File: src/rtl/perf_monitor.sv
// Performance monitor: a free-running cycle counter plus per-channel event counters
// with saturation flags, a run-limit halt, a snapshot bank and a registered readout port.
module perf_monitor #(
    parameter int NUM_EVT = 2,
    parameter int CNT_W   = 32,
    parameter int SEL_W   = $clog2(NUM_EVT + 1)
) (
    input  logic               clk_i,
    input  logic               rst_i,
    input  logic               en_i,
    input  logic               clr_i,
    input  logic [NUM_EVT-1:0] evt_i,
    input  logic [NUM_EVT-1:0] inh_i,
    input  logic [CNT_W-1:0]   cycle_limit_i,
    input  logic               snap_i,
    input  logic [SEL_W-1:0]   rd_sel_i,
    output logic [CNT_W-1:0]   rd_data_o,
    output logic [NUM_EVT:0]   ovf_o,
    output logic               halt_o
);

    logic [CNT_W-1:0] cycCnt_q, cycCnt_d;
    logic [CNT_W-1:0] evtCnt_q [NUM_EVT];
    logic [CNT_W-1:0] evtCnt_d [NUM_EVT];
    logic [CNT_W-1:0] snap_q   [NUM_EVT+1];
    logic [CNT_W-1:0] snap_d   [NUM_EVT+1];
    logic [CNT_W-1:0] rdData_q, rdData_d;
    logic [NUM_EVT:0] ovf_q, ovf_d;
    logic             halt_q, halt_d;
    logic             active;
    logic [CNT_W-1:0] cycInc;

    assign active = en_i & ~halt_q & ~clr_i;
    assign cycInc = cycCnt_q + CNT_W'(1);

    // Halt is only raised by the increment landing on the limit, so lowering the
    // limit below the current count never trips it.
    always_comb begin
        cycCnt_d = cycCnt_q;
        ovf_d    = ovf_q;
        halt_d   = halt_q;
        for (int k = 0; k < NUM_EVT; k++) begin
            evtCnt_d[k] = evtCnt_q[k];
        end

        if (clr_i) begin
            cycCnt_d = '0;
            ovf_d    = '0;
            halt_d   = 1'b0;
            for (int k = 0; k < NUM_EVT; k++) begin
                evtCnt_d[k] = '0;
            end
        end else if (active) begin
            if (&cycCnt_q) begin
                ovf_d[0] = 1'b1;
            end else begin
                cycCnt_d = cycInc;
                if ((cycle_limit_i != '0) && (cycInc == cycle_limit_i)) begin
                    halt_d = 1'b1;
                end
            end
            for (int k = 0; k < NUM_EVT; k++) begin
                if (evt_i[k] && !inh_i[k]) begin
                    if (&evtCnt_q[k]) begin
                        ovf_d[k+1] = 1'b1;
                    end else begin
                        evtCnt_d[k] = evtCnt_q[k] + CNT_W'(1);
                    end
                end
            end
        end
    end

    // Snapshot captures the pre-update live values, so snap with clr keeps the old counts.
    always_comb begin
        for (int k = 0; k <= NUM_EVT; k++) begin
            snap_d[k] = snap_q[k];
        end
        if (snap_i) begin
            snap_d[0] = cycCnt_q;
            for (int k = 0; k < NUM_EVT; k++) begin
                snap_d[k+1] = evtCnt_q[k];
            end
        end
    end

    always_comb begin
        rdData_d = '0;
        for (int k = 0; k <= NUM_EVT; k++) begin
            if (rd_sel_i == SEL_W'(k)) begin
                rdData_d = snap_q[k];
            end
        end
    end

    always_ff @(posedge clk_i) begin
        if (rst_i) begin
            cycCnt_q <= '0;
            rdData_q <= '0;
            ovf_q    <= '0;
            halt_q   <= 1'b0;
            for (int k = 0; k < NUM_EVT; k++) begin
                evtCnt_q[k] <= '0;
            end
            for (int k = 0; k <= NUM_EVT; k++) begin
                snap_q[k] <= '0;
            end
        end else begin
            cycCnt_q <= cycCnt_d;
            rdData_q <= rdData_d;
            ovf_q    <= ovf_d;
            halt_q   <= halt_d;
            for (int k = 0; k < NUM_EVT; k++) begin
                evtCnt_q[k] <= evtCnt_d[k];
            end
            for (int k = 0; k <= NUM_EVT; k++) begin
                snap_q[k] <= snap_d[k];
            end
        end
    end

    assign rd_data_o = rdData_q;
    assign ovf_o     = ovf_q;
    assign halt_o    = halt_q;

endmodule

File: config.mk
export PLATFORM = asap7
export DESIGN_NAME = perf_monitor
export DESIGN_NICKNAME = d
export VERILOG_FILES = /design/src/rtl/perf_monitor.sv
export SDC_FILE = /design/constraint.sdc
export NUM_CORES = 1
export LEC_CHECK = 0
export ABC_AREA = 1
export BUFFER_PORTS_ARGS = -buffer_cell BUFx2_ASAP7_75t_R
export CAP_MARGIN = 25
export CORE_MARGIN = 3
export CORE_UTILIZATION = 35
export CORNER = TC
export CTS_CLUSTER_DIAMETER = 15
export CTS_CLUSTER_SIZE = 10
export DETAILED_ROUTE_END_ITERATION = 7
export PLACE_DENSITY = 0.62
export REMOVE_ABC_BUFFERS = 1
export SKIP_CTS_REPAIR_TIMING = 1
export SLEW_MARGIN = 5
export SYNTH_ARGS = -nofsm -noshare
export SYNTH_HDL_FRONTEND = slang
export SYNTH_SLANG_ARGS = --single-unit
File: constraint.sdc
# times in ps, capacitances in fF
create_clock -name clk_i -period 450 [get_ports clk_i]
set_input_delay 90 -clock clk_i [delete_from_list [all_inputs] [get_ports clk_i]]
set_output_delay 90 -clock clk_i [all_outputs]
set_load 2 [all_outputs]
* Yosys cells after proc, flatten, opt, wreduce, memory -nomap -nowiden
Memories as Yosys holds them, arrays and structs flattened. Index checks and enable logic that the tools add are counted.
Word-level totals: output and inout port bits 36, bits of input ports 43, memories 2, bits in writable memories 160, register bits 68, logic and storage cells 58
Cells by class: bitwise gates (word level) 10, add/sub/neg operators 3, equal/unequal tests 3, reductions and logical operators 16, muxes and demuxes 18
Memories:
- snap_q | depth 3, width 32, read ports 3, clocked after Yosys merged registers in 0, write ports 3, RTL line 25 | logic [CNT_W-1:0] snap_q [NUM_EVT+1];
- evtCnt_q | depth 2, width 32, read ports 2, clocked after Yosys merged registers in 0, write ports 2, RTL line 23 | logic [CNT_W-1:0] evtCnt_q [NUM_EVT];
Operators by type and width (number):
- $mux 32 | 12
- $mux 64 | 2
- $add 32x1->32 const B | 3
- $mux 96 | 1
- $reduce_and 32->1 | 3
- $reduce_and 34->1 | 2
- $reduce_and 33->1 | 1
- $eq 32x32->1 | 1
- $reduce_bool 32->1 | 1
- $or 1x1->1 | 5
- $logic_and 1x1->1 | 3
- $mux 1 | 3
- $not 1->1 | 3
- $reduce_and 3->1 | 1
- $and 1x1->1 | 2
- $eq 2x1->1 const B | 1
- $eq 2x2->1 const B | 1
- $logic_not 1->1 | 2
- $logic_not 2->1 | 1
- $reduce_and 2->1 | 1
- $reduce_or 2->1 | 1

* Longest topological paths before layout
Gate-level depths: netlist of run 1.
depth after elaboration 6, mapped depth 16

* Least setup slack after synthesis of run 1
No wires, ideal clock.
path type flip-flop to flip-flop, start point memory evtCnt_q[0][0], end point memory evtCnt_q[0][12], stages on the path, launching flop included 11, setup time 20.5 ps, buffers on the path 1, setup slack 87.0 ps, arrival time 342.5 ps, cell sequence DFFHQNx1 INVx1 AND3x1 AND3x2 AND4x2 NAND3x2 NOR2x2 AOI21x1 BUFx6f AND2x2 NOR2x2
RTL lines (RTL line):
- start, declared | 23

==> results by group, run 1 <==
Outcome
  – Status: complete, no violations

Timing
  – Final Hold Viols: 0
  – Max Clk Rate: approximately 2.4 GHz
  – Hold_ws: between 40 and 50 ps
  – Skew final: just over 9 ps
  – Crit share post-route: 0.9239
  – Worst Tran Pin Value: about 170 ps
  – Tmin final: just over 400 ps
  – Endpoints failing setup: 0
  – RSZ-0062 raised after global routing: false
  – Setup TNS: 0 ps
  – Pins over their slew limit: 0
  – Worst slew margin: 0.4805

Placement
  – Final HPWL DP: between 3 and 4 mm
  – Placer Congestion: about 0.58
  – Number of port buffers: between 70 and 80
  – Inst Count DP: between 1500 and 2000
  – Dpl cell area: between 150 and 200 um^2

Power and ir drop
  – Psw: between 300 and 400 uW
  – Power Dens Cells: ~7000 mW/mm^2
  – Clock power frac: 0.443
  – Peak VDD IR: between 2000 and 3000 uV
  – Leak Pwr: between 0.15 and 0.2 uW
  – Switching share of power: 0.2398
  – Combinational power share: 0.099
  – Cell Int Power: 1059 uW
  – Sequential share of power: 0.457

Yosys
  – Cell Area, Synth: roughly 180 um^2
  – Ys flop type: DFFHQNx1
  – Synth async-reset ratio: 0
  – Flops & latches, synth: 228
  – Ranking of synthesized cells by area: DFFHQNx1 (36%), NAND2x1 (11%), NOR2x1 (7.5%)
  – Syn avg cell area: 0.1207 um^2
  – Post-synth top area cell: DFFHQNx1
  – Mapped Cells: ~1500
  – Sequential share of the synthesized area: 0.3614
  – YS warnings: 2
  – Post-synth top area share: 0.3614
  – Distinct cells, synth: 37

Worst setup path
  – Arrival time of the worst setup path: between 400 and 500 ps
  – CP endpoint: evtCnt_q[0][13]
  – R2R Setup Slk: about 34 ps
  – FF-to-FF End: evtCnt_q[0][13]
  – R2R Path Start: evtCnt_q[0][0]
  – WS Path Type: flop to flop
  – CP Capture Type: flop
  – CP startpoint: evtCnt_q[0][0]
  – Startpoint Class: flop
  – Max FO, Critical Path: 23
  – Reg2Reg Depth: 10
  – CP Data Required Time: roughly 530 ps

Cells and area
  – ANT cells: 0
  – Nets: ~1600
  – Proportion of layout cells with a drive suffix above 1: 0.2297
  – Final instance area: 198.4 um^2
  – Finished Layout Cells: around 1700
  – Syn-to-layout area delta: 7.846%

Global route
  – Total congestion overflow: 0
  – Vias in the first global route: 11270
  – First-pass GRT wire length: 6.129 mm
  – Largest net degree at the start of global routing: 60
  – GR Util All Layers: 0.05711

Clock tree
  – Clock Latency Late Sink: just under 100 ps
  – H-tree levels: 1
  – Clock Pin Slew Worst Setup and Hold Paths: roughly 12 ps
  – CTS Buf Count: 26
  – CTS tree: done
  – Bufs on Longest Clock Path: 3
  – CTS Sinks: ~230
  – Root buf cell: BUFx8

Routing
  – Initial DRC count: roughly 230
  – Routed wire per std cell: between 2 and 2.5 um
  – Post-route ant nets: 0
  – Vias: approximately 12000
  – Vias/cell: between 7 and 8
  – Total wire length: just over 4 mm
  – # DRC: 0
  – Pre-antenna DRT Iters: 4

Floorplanning
  – Die X: between 20 and 30 um
  – Die Footprint: 836.7 um^2
  – Row count: 84
  – Starting Density: 0.3543
  – IO Pins: 79
  – Core area: 519.3 um^2
  – Die height: about 29 um

Worst hold path
  – Worst hold path type: input port to flop

Job
  – Max_cap viols: 0
==> placed cells by master, fill, tap and decap left out, types with 2 or more instances in the layout <==
cell type / instances
AND3x1: 41
DFFHQNx1: 228
AND4x1: 8
INVx2: 4
AND2x2: 36
INVx1: 247
BUFx6f: 4
XOR2x2: 25
NAND3x1: 15
NAND2x1: 223
XNOR2x2: 5
BUFx3: 22
OR2x2: 3
BUFx16f: 23
OA21x2: 32
OA211x2: 103
BUFx8: 3
AOI22x1: 33
NAND3x2: 2
OR4x1: 2
NOR2x2: 8
OR3x1: 41
OAI21x1: 58
AOI211x1: 2
NOR2x1: 158
BUFx2: 77
NAND2x2: 6
AO21x1: 41
AOI21x1: 100
NOR3x1: 7
==> worst min-delay path by stage <==
stage / from / endpoint / depth (start not counted)
detailed placement: halt_o / halt_o / 1
global placement: halt_o / halt_o / 1
finish: rst_i / rd_data_o[22] / 2
floorplan: halt_o / halt_o / 1
global route: rst_i / rd_data_o[22] / 2
CTS: rst_i / rd_data_o[21] / 2
==> layer usage <==
layer | track usage | wire length [um] | vias up
M7 | 0 | 0 | -
M4 | 0.01486 | 313 | 120
M2 | 0.1289 | 1651 | 6819
M5 | 0.01674 | 172 | 2
M3 | 0.1156 | 1959 | 534
M1 | - | - | 4954
M6 | 0 | 0 | 0
==> flip-flops by register name, summed over array words and instances (netlist names) <==
name	flops
cycCnt_q	32
evtCnt_q	64
halt_o	1
ovf_o	3
rd_data_o	32
snap_q	96
==> cell type report <==
class | count | area, um^2
Clock buffer | 27 | 8.019
Clock inverter | 1 | 0.3791
Fill cell | 2452 | 320.9
Inverter | 252 | 11.11
Multi-Input combinational cell | 954 | 99.07
Sequential cell | 228 | 66.48
Tap cell | 168 | 4.899
Timing Repair Buffer | 105 | 8.442
==> per-stage QoR <==
step	utilization	setup slack (ps)	power, uW
finish	0.3821	34.26	1394
global route	0.3821	20.67	1429
CTS	0.3821	39.46	1402
detailed placement	0.3659	33.60	790.8
global placement	0.3659	37.17	790.1
floorplan	-	-168.5	745.6
==> cell usage after synthesis (all sizes together), types with 9 or more instances <==
master  number
NAND2      229
OA21        32
AO21        41
DFFHQN     228
OA211      103
OAI21       58
OR3         41
NOR2       166
AOI21      100
BUF         90
AND2        36
AOI22       33
INV        252
AND4         9
XOR2        26
AND3        42
NAND3       17
==> cell families (layout without fill, tap and decap cells) <==
group	after synthesis	in the layout	share of synthesized area
AO/OA/AOI/OAI	370	370	0.2319
XOR/XNOR	31	31	0.02710
buffers and inverters	342	385	0.1001
flip-flops	228	228	0.3614
AND/OR/NAND/NOR	553	553	0.2795
==> power by group through the flow <==
| stage | Clock (uW) | Sequential [uW] | Combinational, uW |
|---|---|---|---|
| 6_report | 618 | 638 | 138 |
| 5_1_grt | 645 | 638 | 146 |
| 4_1_cts | 625 | 638 | 139 |
| 3_5_place_dp | 0 | 652 | 138 |
| 3_3_place_gp | 0 | 652 | 138 |
| 2_1_floorplan | 0 | 651 | 94.3 |
==> critical path, stage by stage, from the launching register on <==
cell and delay [ps]:
DFFHQNx1 66, INVx1 27, AND3x1 39, AND3x2 41
AND4x2 51, NAND3x2 22, NOR2x2 30, AOI21x1 17
BUFx3 47, AND2x2 38, NOR2x2 10
Note: power is estimated with default switching activity, not from simulation.
==> inputs of run 2 (changes only) <==
--- a/config.mk
+++ b/config.mk
@@ -15,6 +15,7 @@
 export CTS_CLUSTER_SIZE = 10
 export DETAILED_ROUTE_END_ITERATION = 7
 export PLACE_DENSITY = 0.62
+export RECOVER_POWER = 25
 export REMOVE_ABC_BUFFERS = 1
 export SKIP_CTS_REPAIR_TIMING = 1
 export SLEW_MARGIN = 5
==> results by group, run 2 (synthesis results as in run 1) <==
Routing
  – Total wire length: 4.098 mm (was 4.097 mm)
  – Routed wire per std cell: 2.362 um (was 2.361 um)
  – Pre-antenna DRT Iters: 4 (unchanged)
  – # DRC: 0 (unchanged)
  – Vias/cell: 7.112 (was 7.164)
  – Vias: 12340 (was 12430)
  – Post-route ant nets: 0 (unchanged)
  – Initial DRC count: 223 (was 228)

Timing
  – Crit share post-route: 0.9254 (was 0.9239)
  – Endpoints failing setup: 0 (unchanged)
  – Final Hold Viols: 0 (unchanged)
  – Setup TNS: 0 ps (unchanged)
  – Skew final: 9.257 ps (was 9.217 ps)
  – Worst Tran Pin Value: 232.0 ps (was 166.2 ps)
  – Max Clk Rate: 2.401 GHz (was 2.405 GHz)
  – Worst slew margin: 0.2751 (was 0.4805)
  – RSZ-0062 raised after global routing: false (unchanged)
  – Pins over their slew limit: 0 (unchanged)
  – Tmin final: 416.4 ps (was 415.7 ps)

Global route
  – First-pass GRT wire length: 6.129 mm (unchanged)
  – Largest net degree at the start of global routing: 60 (unchanged)
  – Vias in the first global route: 11270 (unchanged)
  – GR Util All Layers: 0.05711 (unchanged)
  – Total congestion overflow: 0 (unchanged)

Clock tree
  – Clock Pin Slew Worst Setup and Hold Paths: 12 ps (about the same)
  – H-tree levels: 1 (unchanged)
  – CTS tree: done (unchanged)
  – Root buf cell: BUFx8 (unchanged)
  – Bufs on Longest Clock Path: 3 (unchanged)
  – Clock Latency Late Sink: 97 ps (was 96 ps)
  – CTS Buf Count: 26 (unchanged)
  – CTS Sinks: 228 (unchanged)

Power and ir drop
  – Power Dens Cells: 7030 mW/mm^2 (was 7025 mW/mm^2)
  – Leak Pwr: 0.1679 uW (was 0.1680 uW)
  – Sequential share of power: 0.457 (about the same)
  – Psw: 334.7 uW (was 334.3 uW)
  – Switching share of power: 0.2401 (was 0.2398)
  – Peak VDD IR: 2551 uV (was 2545 uV)
  – Combinational power share: 0.099 (about the same)
  – Cell Int Power: 1059 uW (about the same)
  – Clock power frac: 0.444 (was 0.443)
  – Power Total: 1394 uW (about the same)

Cells and area
  – Nets: 1610 (unchanged)
  – Top reg by flops: snap_q (unchanged)
  – ANT cells: 0 (unchanged)
  – Most common cell after layout, fill and taps aside: INVx1 (unchanged)
  – Commonest non-fill, non-tap cells in the layout: INVx1 (248), DFFHQNx1 (228), NAND2x1 (223) (was INVx1 (247), DFFHQNx1 (228), NAND2x1 (223))
  – Max reg flops: 96 (unchanged)
  – Largest regs: snap_q (96), evtCnt_q (64) (unchanged)
  – Final instance area: 198.3 um^2 (was 198.4 um^2)
  – Post-layout util: 0.3820 (was 0.3821)
  – Proportion of layout cells with a drive suffix above 1: 0.2291 (was 0.2297)
  – # fillers: 2456 (was 2452)
  – Syn-to-layout area delta: 7.814% (was 7.846%)

Job
  – Max_cap viols: 0 (unchanged)

Worst setup path
  – CP Capture Type: flop (unchanged)
  – Arrival time of the worst setup path: 493 ps (was 492 ps)
  – Startpoint Class: flop (unchanged)
  – CP startpoint: evtCnt_q[0][0] (unchanged)
  – Max FO, Critical Path: 23 (unchanged)
  – CP Data Required Time: 526 ps (about the same)
  – Reg2Reg Depth: 10 (unchanged)
  – R2R Path Start: evtCnt_q[0][0] (unchanged)
  – WS Path Type: flop to flop (unchanged)

Placement
  – Number of port buffers: 78 (unchanged)
  – Placer Congestion: 0.5767 (unchanged)
  – Final HPWL DP: 3.082 mm (unchanged)
  – Dpl cell area: 190.0 um^2 (unchanged)

Worst hold path
  – Hold Crit Start: rst_i (unchanged)
  – Worst hold path type: input port to flop (unchanged)
  – WHS Path Cells: 2 (unchanged)

Floorplanning
  – Starting Density: 0.3543 (unchanged)
  – IO Pins: 79 (unchanged)
  – Die height: 28.93 um (unchanged)
  – Row count: 84 (unchanged)
  – Die X: 28.93 um (unchanged)
  – Core area: 519.3 um^2 (unchanged)
  – Die Footprint: 836.7 um^2 (unchanged)

Outcome
  – Status: complete, no violations (unchanged)
run 2: changes by cell type in the layout (fill, tap and decap cells not counted):
cell   delta
BUFx2     +3
BUFx3     -3
INVx1     +1
INVx2     -1
run 2: metal layers:
metal  part of all wire  up-vias  track usage  wire length (um)
M1                    -     4954            -                 -
M2                 0.40     6730       0.1289              1645
M3                 0.48      530       0.1156              1967
M4                0.076      123      0.01486               312
M5                0.042        2      0.01674               172
M6                    0        0            0                 0
M7                    0        -            0                 0
run 2: final timing paths:
path	end	slack [ps]
worst max-delay path	evtCnt_q[0][13]	34
worst min register to register	halt_o	54
worst min-delay path	rd_data_o[22]	39
worst max register to register	evtCnt_q[0][13]	34
run 2: layout make-up:
| cell class | instances | area, um^2 | area share |
|---|---|---|---|
| clock buffer | 27 | 8.019 | 0.04043 |
| timing repair buffer | 105 | 8.398 | 0.04234 |
| inverter | 252 | 11.10 | 0.05594 |
| multi-input combinational | 954 | 99.07 | 0.4995 |
| clock inverter | 1 | 0.3791 | 0.001911 |
| tap | 168 | 4.899 | 0.02470 |
| sequential | 228 | 66.48 | 0.3352 |
run 2: power by group through the flow:
stage / Combinational [uW] / Clock (uW) / Sequential (uW)
after floorplan: 94.3 / 0 / 651
after global placement: 138 / 0 / 652
after detailed placement: 138 / 0 / 652
after CTS: 139 / 625 / 638
after global routing: 146 / 645 / 638
final: 138 / 619 / 638
run 2: stage by stage:
stage          hold slack, ps  setup WS, ps  cells
2_1_floorplan           51.95        -168.5   1434
3_3_place_gp            53.88         37.17   1707
3_5_place_dp            54.09         33.60   1707
4_1_cts                 36.83         39.46   1735
5_1_grt                 35.59         20.67   1735
6_report                39.22         33.59   1735
run 2: worst max-delay path: stages, from the launching register on:
cell      delay, ps
DFFHQNx1         66
INVx1            27
AND3x1           39
AND3x2           41
AND4x2           51
NAND3x2          22
NOR2x2           30
AOI21x1          17
BUFx3            48
AND2x2           38
NOR2x2           10
